$ cat src/rtl/pipe_hazard_ctrl_pkg.sv
// Shared pipeline constants: hazard FSM states, operand-forwarding selects,
// field widths and a saturating counter helper.
package pipe_hazard_ctrl_pkg;

   localparam int REG_W = 5;
   localparam int CNT_W = 16;

   typedef enum logic [1:0] {
      ST_RUN      = 2'd0,
      ST_LU_STALL = 2'd1,
      ST_MEM_WAIT = 2'd2,
      ST_FLUSH    = 2'd3
   } state_e;

   // ALU operand source selects.
   localparam logic [1:0] FWD_RF    = 2'b00;  // register file
   localparam logic [1:0] FWD_EXMEM = 2'b01;  // EX/MEM result
   localparam logic [1:0] FWD_MEMWB = 2'b10;  // MEM/WB result

   // Increment that sticks at all-ones instead of wrapping.
   function automatic logic [CNT_W-1:0] sat_inc(input logic [CNT_W-1:0] v);
      return (v == {CNT_W{1'b1}}) ? v : v + 1'b1;
   endfunction

endpackage

$ cat src/rtl/pipe_hazard_ctrl_if.sv
// Bundle between the pipeline datapath (master) and the hazard controller
// (slave): register tags and controls in, stall/flush/forward controls out.
interface pipe_hazard_ctrl_if;
   import pipe_hazard_ctrl_pkg::*;

   logic [REG_W-1:0] id_rs, id_rt, ex_AW, mem_AW, wb_AW;
   logic             ex_regwrite, ex_memtoreg, mem_regwrite, wb_regwrite;
   logic             branch_taken, mem_req, mem_ready;
   logic             pc_en, buf1_en, buf2_en, buf3_en, buf4_en;
   logic             buf1_flush, buf2_flush;
   logic [1:0]       fwd_a, fwd_b;
   logic [CNT_W-1:0] stall_cnt, flush_cnt;

   modport master (
      output id_rs, id_rt, ex_AW, ex_regwrite, ex_memtoreg, mem_AW, mem_regwrite,
             wb_AW, wb_regwrite, branch_taken, mem_req, mem_ready,
      input  pc_en, buf1_en, buf2_en, buf3_en, buf4_en, buf1_flush, buf2_flush,
             fwd_a, fwd_b, stall_cnt, flush_cnt
   );

   modport slave (
      input  id_rs, id_rt, ex_AW, ex_regwrite, ex_memtoreg, mem_AW, mem_regwrite,
             wb_AW, wb_regwrite, branch_taken, mem_req, mem_ready,
      output pc_en, buf1_en, buf2_en, buf3_en, buf4_en, buf1_flush, buf2_flush,
             fwd_a, fwd_b, stall_cnt, flush_cnt
   );

endinterface

$ cat src/rtl/pipe_hazard_ctrl_fwd_sel.sv
// Operand forwarding select for one ALU source register. Purely combinational.
module fwd_sel
   import pipe_hazard_ctrl_pkg::*;
(
   input  logic [REG_W-1:0] src,
   input  logic [REG_W-1:0] mem_aw,
   input  logic             mem_regwrite,
   input  logic [REG_W-1:0] wb_aw,
   input  logic             wb_regwrite,
   output logic [1:0]       sel
);

   // Youngest producer wins; register 0 is hard-wired and never forwarded.
   always_comb begin
      // NOTE: default every output first so no path leaves it unassigned (no latch).
      sel = FWD_RF;
      if (src != '0 && mem_regwrite && mem_aw == src) begin
         sel = FWD_EXMEM;
      end else if (src != '0 && wb_regwrite && wb_aw == src) begin
         sel = FWD_MEMWB;
      end
   end

endmodule

$ cat src/rtl/pipe_hazard_ctrl.sv
// Pipeline hazard controller: load-use stall, memory wait, branch flush,
// operand forwarding and saturating stall/flush event counters.
module pipe_hazard_ctrl
   import pipe_hazard_ctrl_pkg::*;
(
   input logic                clk,
   input logic                rst_n,
   pipe_hazard_ctrl_if.slave  hz
);

   state_e           state_q, state_d;
   logic             pend_q, pend_d;
   logic [CNT_W-1:0] stall_cnt_q, stall_cnt_d;
   logic [CNT_W-1:0] flush_cnt_q, flush_cnt_d;
   logic             load_use, mem_stall;

   fwd_sel u_fwd_a (
      .src(hz.id_rs), .mem_aw(hz.mem_AW), .mem_regwrite(hz.mem_regwrite),
      .wb_aw(hz.wb_AW), .wb_regwrite(hz.wb_regwrite), .sel(hz.fwd_a)
   );

   fwd_sel u_fwd_b (
      .src(hz.id_rt), .mem_aw(hz.mem_AW), .mem_regwrite(hz.mem_regwrite),
      .wb_aw(hz.wb_AW), .wb_regwrite(hz.wb_regwrite), .sel(hz.fwd_b)
   );

   assign load_use  = hz.ex_memtoreg & hz.ex_regwrite & (hz.ex_AW != '0) &
                      ((hz.ex_AW == hz.id_rs) | (hz.ex_AW == hz.id_rt));
   assign mem_stall = hz.mem_req & ~hz.mem_ready;

   // Next state; a branch seen while memory-stalled is parked in pend until RUN.
   always_comb begin
      state_d = state_q;
      pend_d  = pend_q;
      case (state_q)
         ST_RUN, ST_LU_STALL: begin
            if (mem_stall) begin
               state_d = ST_MEM_WAIT;
            end else if (hz.branch_taken || pend_q) begin
               state_d = ST_FLUSH;
               pend_d  = 1'b0;
            end else if (load_use) begin
               state_d = ST_LU_STALL;
            end else begin
               state_d = ST_RUN;
            end
         end
         ST_MEM_WAIT: begin
            pend_d = pend_q | hz.branch_taken;
            if (hz.mem_ready) state_d = ST_RUN;
         end
         ST_FLUSH: state_d = ST_RUN;  // any load-use is inside the squashed slot
         default:  state_d = ST_RUN;
      endcase
   end

   // Moore control outputs decoded from the current state.
   always_comb begin
      hz.pc_en      = 1'b1;
      hz.buf1_en    = 1'b1;
      hz.buf2_en    = 1'b1;
      hz.buf3_en    = 1'b1;
      hz.buf4_en    = 1'b1;
      hz.buf1_flush = 1'b0;
      hz.buf2_flush = 1'b0;
      case (state_q)
         ST_LU_STALL: begin
            hz.pc_en      = 1'b0;
            hz.buf1_en    = 1'b0;
            hz.buf2_flush = 1'b1;
         end
         ST_MEM_WAIT: begin
            hz.pc_en   = 1'b0;
            hz.buf1_en = 1'b0;
            hz.buf2_en = 1'b0;
            hz.buf3_en = 1'b0;
            hz.buf4_en = 1'b0;
         end
         ST_FLUSH: begin
            hz.buf1_flush = 1'b1;
            hz.buf2_flush = 1'b1;
         end
         default: ;
      endcase
   end

   // Event counters advance once per cycle spent in the counted states.
   always_comb begin
      stall_cnt_d = stall_cnt_q;
      flush_cnt_d = flush_cnt_q;
      if (state_q == ST_LU_STALL || state_q == ST_MEM_WAIT) stall_cnt_d = sat_inc(stall_cnt_q);
      if (state_q == ST_FLUSH) flush_cnt_d = sat_inc(flush_cnt_q);
   end

   // State register; async reset abandons any stall or pending flush.
   always_ff @(posedge clk or negedge rst_n) begin
      if (!rst_n) begin
         state_q     <= ST_RUN;
         pend_q      <= 1'b0;
         stall_cnt_q <= '0;
         flush_cnt_q <= '0;
      end else begin
         // NOTE: non-blocking so every flop samples pre-edge values.
         state_q     <= state_d;
         pend_q      <= pend_d;
         stall_cnt_q <= stall_cnt_d;
         flush_cnt_q <= flush_cnt_d;
      end
   end

   assign hz.stall_cnt = stall_cnt_q;
   assign hz.flush_cnt = flush_cnt_q;

endmodule

$ cat src/flat_wrapper.sv
// flat-port wrapper written by rule: the top's interface ports become plain ports
module pipe_hazard_ctrl_flat import pipe_hazard_ctrl_pkg::*;
  (clk, rst_n, hz_id_rs, hz_id_rt, hz_ex_AW, hz_ex_regwrite, hz_ex_memtoreg, hz_mem_AW, hz_mem_regwrite, hz_wb_AW, hz_wb_regwrite, hz_branch_taken, hz_mem_req, hz_mem_ready, hz_pc_en, hz_buf1_en, hz_buf2_en, hz_buf3_en, hz_buf4_en, hz_buf1_flush, hz_buf2_flush, hz_fwd_a, hz_fwd_b, hz_stall_cnt, hz_flush_cnt);
  pipe_hazard_ctrl_if hz_i ();
  input logic clk;
  input logic rst_n;
  input wire logic [$bits(hz_i.id_rs)-1:0] hz_id_rs;
  input wire logic [$bits(hz_i.id_rt)-1:0] hz_id_rt;
  input wire logic [$bits(hz_i.ex_AW)-1:0] hz_ex_AW;
  input wire logic [$bits(hz_i.ex_regwrite)-1:0] hz_ex_regwrite;
  input wire logic [$bits(hz_i.ex_memtoreg)-1:0] hz_ex_memtoreg;
  input wire logic [$bits(hz_i.mem_AW)-1:0] hz_mem_AW;
  input wire logic [$bits(hz_i.mem_regwrite)-1:0] hz_mem_regwrite;
  input wire logic [$bits(hz_i.wb_AW)-1:0] hz_wb_AW;
  input wire logic [$bits(hz_i.wb_regwrite)-1:0] hz_wb_regwrite;
  input wire logic [$bits(hz_i.branch_taken)-1:0] hz_branch_taken;
  input wire logic [$bits(hz_i.mem_req)-1:0] hz_mem_req;
  input wire logic [$bits(hz_i.mem_ready)-1:0] hz_mem_ready;
  output wire logic [$bits(hz_i.pc_en)-1:0] hz_pc_en;
  output wire logic [$bits(hz_i.buf1_en)-1:0] hz_buf1_en;
  output wire logic [$bits(hz_i.buf2_en)-1:0] hz_buf2_en;
  output wire logic [$bits(hz_i.buf3_en)-1:0] hz_buf3_en;
  output wire logic [$bits(hz_i.buf4_en)-1:0] hz_buf4_en;
  output wire logic [$bits(hz_i.buf1_flush)-1:0] hz_buf1_flush;
  output wire logic [$bits(hz_i.buf2_flush)-1:0] hz_buf2_flush;
  output wire logic [$bits(hz_i.fwd_a)-1:0] hz_fwd_a;
  output wire logic [$bits(hz_i.fwd_b)-1:0] hz_fwd_b;
  output wire logic [$bits(hz_i.stall_cnt)-1:0] hz_stall_cnt;
  output wire logic [$bits(hz_i.flush_cnt)-1:0] hz_flush_cnt;
  assign hz_i.id_rs = hz_id_rs;
  assign hz_i.id_rt = hz_id_rt;
  assign hz_i.ex_AW = hz_ex_AW;
  assign hz_i.ex_regwrite = hz_ex_regwrite;
  assign hz_i.ex_memtoreg = hz_ex_memtoreg;
  assign hz_i.mem_AW = hz_mem_AW;
  assign hz_i.mem_regwrite = hz_mem_regwrite;
  assign hz_i.wb_AW = hz_wb_AW;
  assign hz_i.wb_regwrite = hz_wb_regwrite;
  assign hz_i.branch_taken = hz_branch_taken;
  assign hz_i.mem_req = hz_mem_req;
  assign hz_i.mem_ready = hz_mem_ready;
  assign hz_pc_en = hz_i.pc_en;
  assign hz_buf1_en = hz_i.buf1_en;
  assign hz_buf2_en = hz_i.buf2_en;
  assign hz_buf3_en = hz_i.buf3_en;
  assign hz_buf4_en = hz_i.buf4_en;
  assign hz_buf1_flush = hz_i.buf1_flush;
  assign hz_buf2_flush = hz_i.buf2_flush;
  assign hz_fwd_a = hz_i.fwd_a;
  assign hz_fwd_b = hz_i.fwd_b;
  assign hz_stall_cnt = hz_i.stall_cnt;
  assign hz_flush_cnt = hz_i.flush_cnt;
  pipe_hazard_ctrl u_core (.clk(clk), .rst_n(rst_n), .hz(hz_i));
endmodule
$ cat config.mk
export PLATFORM = ihp-sg13g2
export DESIGN_NAME = pipe_hazard_ctrl_flat
export DESIGN_NICKNAME = d
export VERILOG_FILES = /design/src/rtl/pipe_hazard_ctrl_pkg.sv /design/src/rtl/pipe_hazard_ctrl_if.sv /design/src/rtl/pipe_hazard_ctrl_fwd_sel.sv /design/src/rtl/pipe_hazard_ctrl.sv /design/src/flat_wrapper.sv
export SDC_FILE = /design/constraint.sdc
export NUM_CORES = 1
export LEC_CHECK = 0
export BUFFER_PORTS_ARGS = -buffer_cell sg13g2_buf_2
export CORE_ASPECT_RATIO = 1.2
export CORE_MARGIN = 24
export CORE_UTILIZATION = 34
export CTS_BUF_LIST = sg13g2_buf_4 sg13g2_buf_8
export CTS_CLUSTER_SIZE = 7
export DETAILED_ROUTE_END_ITERATION = 10
export PLACE_DENSITY = 0.65
export SYNTH_ARGS = -nofsm -noshare
export SYNTH_HDL_FRONTEND = slang
export SYNTH_SLANG_ARGS = --single-unit
$ cat constraint.sdc
create_clock -name clk -period 2.5 [get_ports clk]
set_input_delay 0.5 -clock clk [delete_from_list [all_inputs] [get_ports clk]]
set_output_delay 0.5 -clock clk [all_outputs]
set_load 0.02 [all_outputs]
==> run summary, run 1 <==
flops & latches, synth - 35
routability cong. - 0.558
max-cap violations - 0
Starting Density - 35.0%
final hold violation count - 0
Avg WL per Cell - 26.1 microns
largest net degree at the start of global routing - 9
Final #Nets - 338
clock sink count - 35
Largest stage delay, worst path - 0.17 ns
core footprint - 0.0103 sq mm
Cells after DPL - 293
n_taps - 0
main combinational cell family by area after synthesis - simple AND/OR/NAND/NOR gates
Worst setup EP type - output pin
critical path type - primary input to output pin
arrival time worst endpoint - 1.33 ns
mux cell area share after synthesis - 1.56%
CTS Hold Bufs - 0
Reg power frac - 58.6%
status - finished, final reports clean
Crit. Startpoint - hz_id_rt[0]
max frequency - 547 MHz
DP Area - 0.00432 sq mm
Total GRT Usage - 4.82%
Largest delay share family, worst path - simple AND/OR/NAND/NOR gates
sw frac - 27.4%
Die Height - 161 microns
clock network power share - 15.8%
max-slew violations - 0
relative max-transition margin - 84.8%
fin area - 0.00448 sq mm
vias in the first global route - 1,807
crit path to - hz_fwd_b[1]
P_sw - 469 uW
Core Util, Final - 43.4%
initial drt markers - 99
Netlist cell types - 25
initial antenna violation count - 0
Mapped Cells - 215
Metal4 wire length - 26 microns
worst path bufs/invs - 2
clk buf depth - 2
most frequent CP cell - nor4_1
DRC - 0
crit-path cells - buf_2 > nor4_1 > nor2b_1 > nor4_1 > nor4_1 > buf_2
area grow syn2layout - 23.8%
Simple-Gate Fraction of Synth Area - 24.0%
ANT nets after route - 0
max-fanout violation count - 0
Worst setup SP type - primary input
Post-Route WL - 8020 microns
syn_area_per_cell - 16.8 sq um
R2R setup slack - 1.09 ns
IO Pins - 77
Metal2 wire length - 4080 microns
post-synthesis xor/xnor area fraction - 18.9%
slowest CP cell - nor2b_1
# Post-CTS Setup Buffers - 0
Max FO, Critical Path - 4
Clock transition at path regs - 0.04 ns
cts bufs inserted - 9
Die Span X - 142 microns
drt pass-1 iters - 4
# diodes - 0
final std cells w/o fill - 307
leakage - 0.387 uW
share of layout cells above drive strength 1 - 29.0%
IO buf count - 76
minimum clock period - 1.83 ns
later-pin clock latency in the skew report - 0.22 ns
internal power - 1240 uW
DR WL Metal3 - 3910 microns
syn_nets - 249
Comb pwr share - 25.6%
Ys Warns - 1
Clock Tree Root - buf_4
power per cell area - 383 mW/mm^2
DR vias/cell - 5.50
PostCTS Resize Cnt - 0
total number of vias - 1,688
Pwr Total - 1710 uW
H-tree depth - 3
Slew @ Worst Pin - 0.381 ns
unrepaired setup endpoints after global routing - no
area of the die - 0.0229 sq mm
row count - 29
global route total overflow - 0
Worst Path Required - 2.00 ns
TNS Setup - 0 ns
post-synthesis compound-gate area fraction - 5.77%
worst r2r src - u_core.state_q[1]
CTS tree - built
min-delay worst type - flop to flop
sequential-to-total area share from yosys stat - 47.4%
Worst Clk Skew - 0.00494 ns
cell count along the critical path - 6
crit share post-route - 73.1%
r2r endpoint - u_core.hz.flush_cnt[13]
cells on worst reg2reg path - 5
Post-Syn Area - 0.00361 sq mm
final setup fails - 0
Max IR drop VDD - 3.22 mV
first-pass GRT wire length - 11,900 microns
DP HPWL - 6710 microns
==> sequential cells by signal, indices dropped and copies added, names as in the netlist <==
name	cells
u_core.hz.stall_cnt	16
u_core.pend_q	1
u_core.hz.flush_cnt	16
u_core.state_q	2
==> cell type report <==
class / count / area [sq um]
Timing Repair Buffer: 82 / 733
Inverter: 10 / 54.4
Multi-Input combinational cell: 166 / 1820
Fill cell: 629 / 5840
Sequential cell: 35 / 1710
Clock inverter: 5 / 27.2
Clock buffer: 9 / 131
==> layer usage <==
metal   track usage (%)  part of all wire [%]
Metal4                0                  0.32
Metal5                0                     0
Metal3             8.21                    49
Metal2             11.4                    51
==> kinds of logic (layout without fill, tap and decap cells) <==
logic type / Yosys count / in the layout
and+or+nand+nor: 94 / 94
muxes: 3 / 3
xor gates and xnor gates: 47 / 47
AOI/OAI and AO/OA: 22 / 22
DFF: 35 / 35
buffers and inverters: 14 / 106
==> through the flow <==
step | setup slack [ns] | hold slack (ns)
floorplan | 0.733 | 0.289
global placement | 0.748 | 0.278
detailed placement | 0.683 | 0.283
CTS | 0.683 | 0.293
global route | 0.580 | 0.315
finish | 0.673 | 0.291
==> power groups by stage <==
stage	combinational [uW]	sequential (uW)	clock [uW]
2_1_floorplan	209	1050	0
3_3_place_gp	449	1020	0
3_5_place_dp	454	1020	0
4_1_cts	455	1010	277
5_1_grt	484	1020	297
6_report	438	1000	270
==> worst min-delay path by stage <==
stage | startpoint | end | slack, ns | cells past startpoint
3_3_place_gp | u_core.hz.stall_cnt[10] | u_core.hz.stall_cnt[10] | 0.28 | 1
5_1_grt | u_core.hz.stall_cnt[4] | u_core.hz.stall_cnt[4] | 0.32 | 1
4_1_cts | u_core.hz.stall_cnt[12] | u_core.hz.stall_cnt[12] | 0.29 | 1
3_5_place_dp | u_core.hz.stall_cnt[12] | u_core.hz.stall_cnt[12] | 0.28 | 1
2_1_floorplan | u_core.pend_q | u_core.pend_q | 0.29 | 2
6_report | u_core.hz.stall_cnt[12] | u_core.hz.stall_cnt[12] | 0.29 | 1
==> cells in the mapped netlist <==
| cell type | number | area, sq um |
|---|---|---|
| and2_1 | 5 | 45.4 |
| a22oi_1 | 1 | 10.8 |
| nor3_2 | 1 | 16.3 |
| buf_1 | 4 | 29.0 |
| nor2_2 | 1 | 10.9 |
| and4_1 | 5 | 72.6 |
| nand2_1 | 14 | 102 |
| or2_1 | 2 | 18.1 |
| nor3_1 | 10 | 90.7 |
| o21ai_1 | 6 | 54.4 |
| nor2_1 | 20 | 145 |
| dfrbpq_1 | 35 | 1710 |
| nor4_1 | 9 | 98.0 |
| inv_1 | 10 | 54.4 |
| xor2_1 | 22 | 319 |
| mux2_2 | 1 | 20.0 |
| nor2b_1 | 5 | 45.4 |
| nand2b_1 | 2 | 18.1 |
| a21o_1 | 2 | 25.4 |
| or2_2 | 1 | 10.9 |
| nand4_1 | 13 | 142 |
| a21oi_1 | 13 | 118 |
| nand3_1 | 6 | 54.4 |
| mux2_1 | 2 | 36.3 |
| xnor2_1 | 25 | 363 |
==> placed cells by master (no fill, tap or decap) <==
master,n
nor2_1,20
o21ai_1,6
inv_1,15
mux2_2,1
and4_1,5
nand4_1,13
nand2_1,14
nor4_1,9
buf_2,76
or2_1,2
nor2_2,1
nor2b_1,5
mux2_1,2
xor2_1,22
nor3_1,10
nor3_2,1
and2_1,5
a22oi_1,1
or2_2,1
nand3_1,6
buf_4,9
a21oi_1,13
a21o_1,2
nand2b_1,2
xnor2_1,25
dfrbpq_1,35
buf_1,6
Note: power is estimated with default switching activity, not from simulation.
==> run 2: changes to the inputs <==
==> constraint.sdc (replaced) <==
create_clock -name clk -period 1.75 [get_ports clk]
set_input_delay 0.35 -clock clk [delete_from_list [all_inputs] [get_ports clk]]
set_output_delay 0.35 -clock clk [all_outputs]
set_load 0.02 [all_outputs]
==> run 2 against run 1 <==
  * Clock power rose by 44%
  * Sequential share of layout area is 0.062 points lower
  * Routed wire length is 3.8% higher
  * Non-clock buffer count grew 1
  * Core utilization rose by 0.070 points
  * Highest routed layer unchanged
==> run summary, run 2 (synthesis gave the netlist of run 1 again) <==
status - finished, final reports clean
Max IR drop VDD - 2.80 mV
Final #Nets - 339
unrepaired setup endpoints after global routing - no
most frequent CP cell - nor4_1
initial drt markers - 96
total number of vias - 1,749
DR vias/cell - 5.68
r2r endpoint - u_core.hz.flush_cnt[13]
Total GRT Usage - 5.12%
DR WL Metal3 - 3930 microns
relative max-transition margin - 84.4%
ANT nets after route - 0
vias in the first global route - 1,909
CTS tree - built
area of the die - 0.0229 sq mm
CTS Hold Bufs - 0
row count - 29
Slew @ Worst Pin - 0.390 ns
Worst setup SP type - primary input
# diodes - 0
PostCTS Resize Cnt - 0
final std cells w/o fill - 308
max frequency - 668 MHz
Worst Clk Skew - 0.00334 ns
minimum clock period - 1.50 ns
first-pass GRT wire length - 12,700 microns
initial antenna violation count - 0
TNS Setup - 0 ns
Worst Path Required - 1.40 ns
Hold Crit Start - hz_mem_ready
Starting Density - 35.0%
Clock Tree Root - buf_4
leakage - 0.384 uW
critical path type - primary input to output pin
R2R setup slack - 0.34 ns
H-tree depth - 3
clock sink count - 35
Metal2 wire length - 4290 microns
crit share post-route - 85.6%
cts bufs inserted - 9
area grow syn2layout - 24.0%
Die Height - 161 microns
arrival time worst endpoint - 1.15 ns
global route total overflow - 0
drt pass-1 iters - 4
DP Area - 0.00433 sq mm
max-cap violations - 0
WHS Path Cells - 2
max-slew violations - 0
DP HPWL - 6800 microns
routability cong. - 0.553
core footprint - 0.0103 sq mm
Avg WL per Cell - 27.0 microns
Die Span X - 142 microns
final setup fails - 0
worst path bufs/invs - 2
IO Pins - 77
power per cell area - 549 mW/mm^2
commonest cells after routing, fill and taps aside - buf_2 (76), dfrbpq_1 (35), xnor2_1 (25), xor2_1 (22), nor2_1 (20)
Post-Route WL - 8320 microns
Worst setup EP type - output pin
later-pin clock latency in the skew report - 0.23 ns
final hold violation count - 0
n_taps - 0
Metal4 wire length - 105 microns
fin area - 0.00448 sq mm
Max FO, Critical Path - 4
Core Util, Final - 43.5%
IO buf count - 76
clk buf depth - 2
largest net degree at the start of global routing - 9
DRC - 0
cells on worst reg2reg path - 5
Largest stage delay, worst path - 0.18 ns
Cells after DPL - 294
worst r2r src - u_core.state_q[1]
Largest delay share family, worst path - simple AND/OR/NAND/NOR gates
min-delay worst type - primary input to flop
# Post-CTS Setup Buffers - 0
share of layout cells above drive strength 1 - 28.9%
Clock transition at path regs - 0.04 ns
filler cell count - 649
Worst Hold End - u_core.state_q[1]
commonest non-fill, non-tap cell in the layout - buf_2
slowest CP cell - nor4_1
max-fanout violation count - 0
crit-path cells - buf_2 > nor4_1 > nor2b_1 > nor4_1 > nor4_1 > buf_2
==> run 2: cell types whose count changed in the layout (fill, tap and decap cells not counted) <==
cell	previous run	this run
buf_1	6	7
==> run 2: worst max-delay path by stage <==
stage	start	end	cells after the start
CTS	hz_id_rs[4]	hz_fwd_a[1]	6
global route	hz_id_rs[4]	hz_fwd_a[1]	6
detailed placement	hz_id_rs[4]	hz_fwd_a[1]	6
floorplan	hz_id_rs[3]	hz_fwd_a[1]	4
finish	hz_id_rs[4]	hz_fwd_a[1]	6
global placement	hz_id_rt[0]	hz_fwd_b[1]	6
==> run 2: cell type report <==
type	instances	area (sq um)	share of cell area (%)
flip-flops and latches	35	1710	38.2
repair buffers	83	740	16.5
clock inverters	5	27.2	0.607
inverters	10	54.4	1.21
multi-input cells	166	1820	40.5
clock buffers	9	131	2.91
==> run 2: worst register-to-register path, delay by kind of cell, from the launching register on <==
kind / cells / stage delay, ns
and+or+nand+nor: 4 / 0.89
muxes: 1 / 0.16
DFF: 1 / 0.26
==> run 2: per-stage QoR <==
step           setup WS [ns]  total power [uW]  hold WS, ns
2_1_floorplan          0.283              1800        0.289
3_3_place_gp           0.300              2100        0.278
3_5_place_dp           0.254              2110        0.283
4_1_cts                0.254              2500        0.273
5_1_grt                0.157              2610        0.275
6_report               0.252              2460        0.278
==> run 2: routing by layer <==
layer	vias to the layer above	part of all wire, %	GRT usage (%)
Metal5	-	0	0
Metal4	0	1.3	0.180
Metal3	12	47	8.52
Metal2	784	52	12.1
Metal1	953	-	-
==> run 2: report_power, final <==
| part | switching, uW | total, uW | internal, uW |
|---|---|---|---|
| Sequential | 123 | 1440 | 1310 |
| Combinational | 365 | 636 | 272 |
| Clock | 192 | 389 | 197 |
| Total | 679 | 2460 | 1780 |
==> run 3: changes to the inputs <==
--- a/config.mk
+++ b/config.mk
@@ -15,4 +15,5 @@
 export PLACE_DENSITY = 0.65
 export SYNTH_ARGS = -nofsm -noshare
 export SYNTH_HDL_FRONTEND = slang
+export SYNTH_HIERARCHICAL = 1
 export SYNTH_SLANG_ARGS = --single-unit
==> run 3 against run 2 <==
  * Routed wire length rose by 0.91%
  * Clock skew barely moved
  * Core utilization rose by 0.67 points
  * Maximum frequency rose by 3.8%
  * Global-route usage fell by 0.20 points
  * Area after synthesis rose by 4.2%
  * Critical path depth did not move
  * Hold slack improved by 0.0040 ns
  * Sequential power barely moved
  * Synthesized cell count did not move
==> run summary, run 3 <==
status - finished, final reports clean
sequential-to-total area share from yosys stat - 45.5%
core footprint - 0.0105 sq mm
minimum clock period - 1.44 ns
ANT nets after route - 0
cell with the most instances after synthesis - dfrbpq_1
arrival time worst endpoint - 1.09 ns
initial antenna violation count - 0
final hold violation count - 0
later-pin clock latency in the skew report - 0.22 ns
total number of vias - 1,823
commonest cells after routing, fill and taps aside - buf_2 (76), dfrbpq_1 (35), xnor2_1 (26), xor2_1 (20), nand4_1 (15)
Worst setup EP type - output pin
max-fanout violation count - 0
Max IR drop VDD - 3.07 mV
syn_area_per_cell - 17.5 sq um
DP HPWL - 6930 microns
cts bufs inserted - 9
Worst setup SP type - primary input
final std cells w/o fill - 310
share of layout cells above drive strength 1 - 31.0%
DR WL Metal3 - 3990 microns
Main synth FF type - dfrbpq_1
clock sink count - 35
unrepaired setup endpoints after global routing - no
Starting Density - 35.8%
min-delay worst type - primary input to flop
clk buf depth - 2
Mapped Cells - 215
drt pass-1 iters - 4
first-pass GRT wire length - 12,800 microns
Die Span X - 144 microns
worst slack, placed - 0.306 ns
critical path type - primary input to output pin
Core Util, Final - 44.1%
Total GRT Usage - 4.91%
top cell type's share of synthesized area - 45.5%
largest net degree at the start of global routing - 9
# diodes - 0
Max FO, Critical Path - 4
CTS Hold Bufs - 0
Avg WL per Cell - 27.1 microns
worst hold slack - 0.282 ns
TNS Setup - 0 ns
leakage - 0.388 uW
n_taps - 0
row count - 29
max-cap violations - 0
area grow syn2layout - 23.4%
area of the die - 0.0235 sq mm
Ys Warns - 6
final setup fails - 0
Post-Syn Area - 0.00376 sq mm
top routing layer in use - Metal4
PostCTS Resize Cnt - 0
IO Pins - 77
power per cell area - 540 mW/mm^2
Post-synth top cells - dfrbpq_1 (35), xnor2_1 (26), xor2_1 (20)
DRC - 0
global route total overflow - 0
Clock transition at path regs - 0.04 ns
initial drt markers - 85
Clock Tree Root - buf_4
Metal2 wire length - 4300 microns
flops & latches, synth - 35
Netlist cell types - 28
# Post-CTS Setup Buffers - 0
Worst Clk Skew - 0.00304 ns
CTS tree - built
Final #Nets - 341
max-slew violations - 0
relative max-transition margin - 88.9%
Metal4 wire length - 110 microns
Slew @ Worst Pin - 0.279 ns
routability cong. - 0.578
IO buf count - 76
DR vias/cell - 5.88
Die Height - 163 microns
dominant cells by area after synthesis - dfrbpq_1 (46%), xnor2_1 (10%), xor2_1 (7.7%)
H-tree depth - 3
commonest non-fill, non-tap cell in the layout - buf_2
vias in the first global route - 1,919
crit share post-route - 82.5%
Cells after DPL - 296
fin worst setup slack - 0.307 ns
largest area contributor in the netlist - dfrbpq_1
syn_nets - 249
Post-Route WL - 8400 microns
Worst Path Required - 1.40 ns
max frequency - 693 MHz
[run 3: layout make-up]
type                            instances  area [sq um]
Clock buffer                            9           131
Clock inverter                          5          27.2
Fill cell                             651          5880
Inverter                                7          38.1
Multi-Input combinational cell        168          1970
Sequential cell                        35          1710
Timing Repair Buffer                   86           762
[run 3: worst paths after layout]
check / start / to / slack (ns) / cells after the start
setup / recovery: hz_id_rt[4] / hz_fwd_b[1] / 0.31 / 6
hold / removal: hz_mem_ready / u_core/state_q[1] / 0.28 / 2
setup reg to reg: u_core/state_q[1] / u_core/hz.flush_cnt[8] / 0.41 / 5
hold reg to reg: u_core/hz.flush_cnt[9] / u_core/hz.flush_cnt[9] / 0.29 / 1
max in group asynchronous: rst_n / u_core/hz.stall_cnt[9] / 1.12 / 2
min in group asynchronous: rst_n / u_core/hz.flush_cnt[14] / 0.33 / 1
[run 3: critical path, cell delays in order]
cell and delay [ns]:
buf_2 0.09, nor4_2 0.14, nor2b_2 0.15, nor4_2 0.07, nor4_2 0.15, buf_2 0.14
[run 3: routing by layer]
layer / vias to the layer above / GRT usage, %
Metal3: 24 / 8.20
Metal5: - / 0
Metal2: 826 / 11.9
Metal4: 0 / 0
Metal1: 973 / -
[run 3: cells by family (layout without fill, tap and decap cells)]
group | Yosys count | count (layout) | synth area share (%)
buf+inv | 12 | 107 | 2.07
xor+xnor | 46 | 46 | 17.7
flops | 35 | 35 | 45.5
compound gates | 25 | 25 | 6.36
simple gates | 90 | 90 | 24.9
mux | 7 | 7 | 3.37
[run 3: power by group]
group          total [uW]  internal [uW]  switching (uW)
Clock                 390            197             193
Sequential           1450           1320             127
Combinational         670            280             390
Total                2510           1800             711
[run 3: metrics by stage]
| stage | total power (uW) | instance area, sq um |
|---|---|---|
| floorplan | 1830 | 3760 |
| global placement | 2130 | 4490 |
| detailed placement | 2150 | 4490 |
| CTS | 2540 | 4640 |
| global route | 2650 | 4640 |
| finish | 2510 | 4640 |
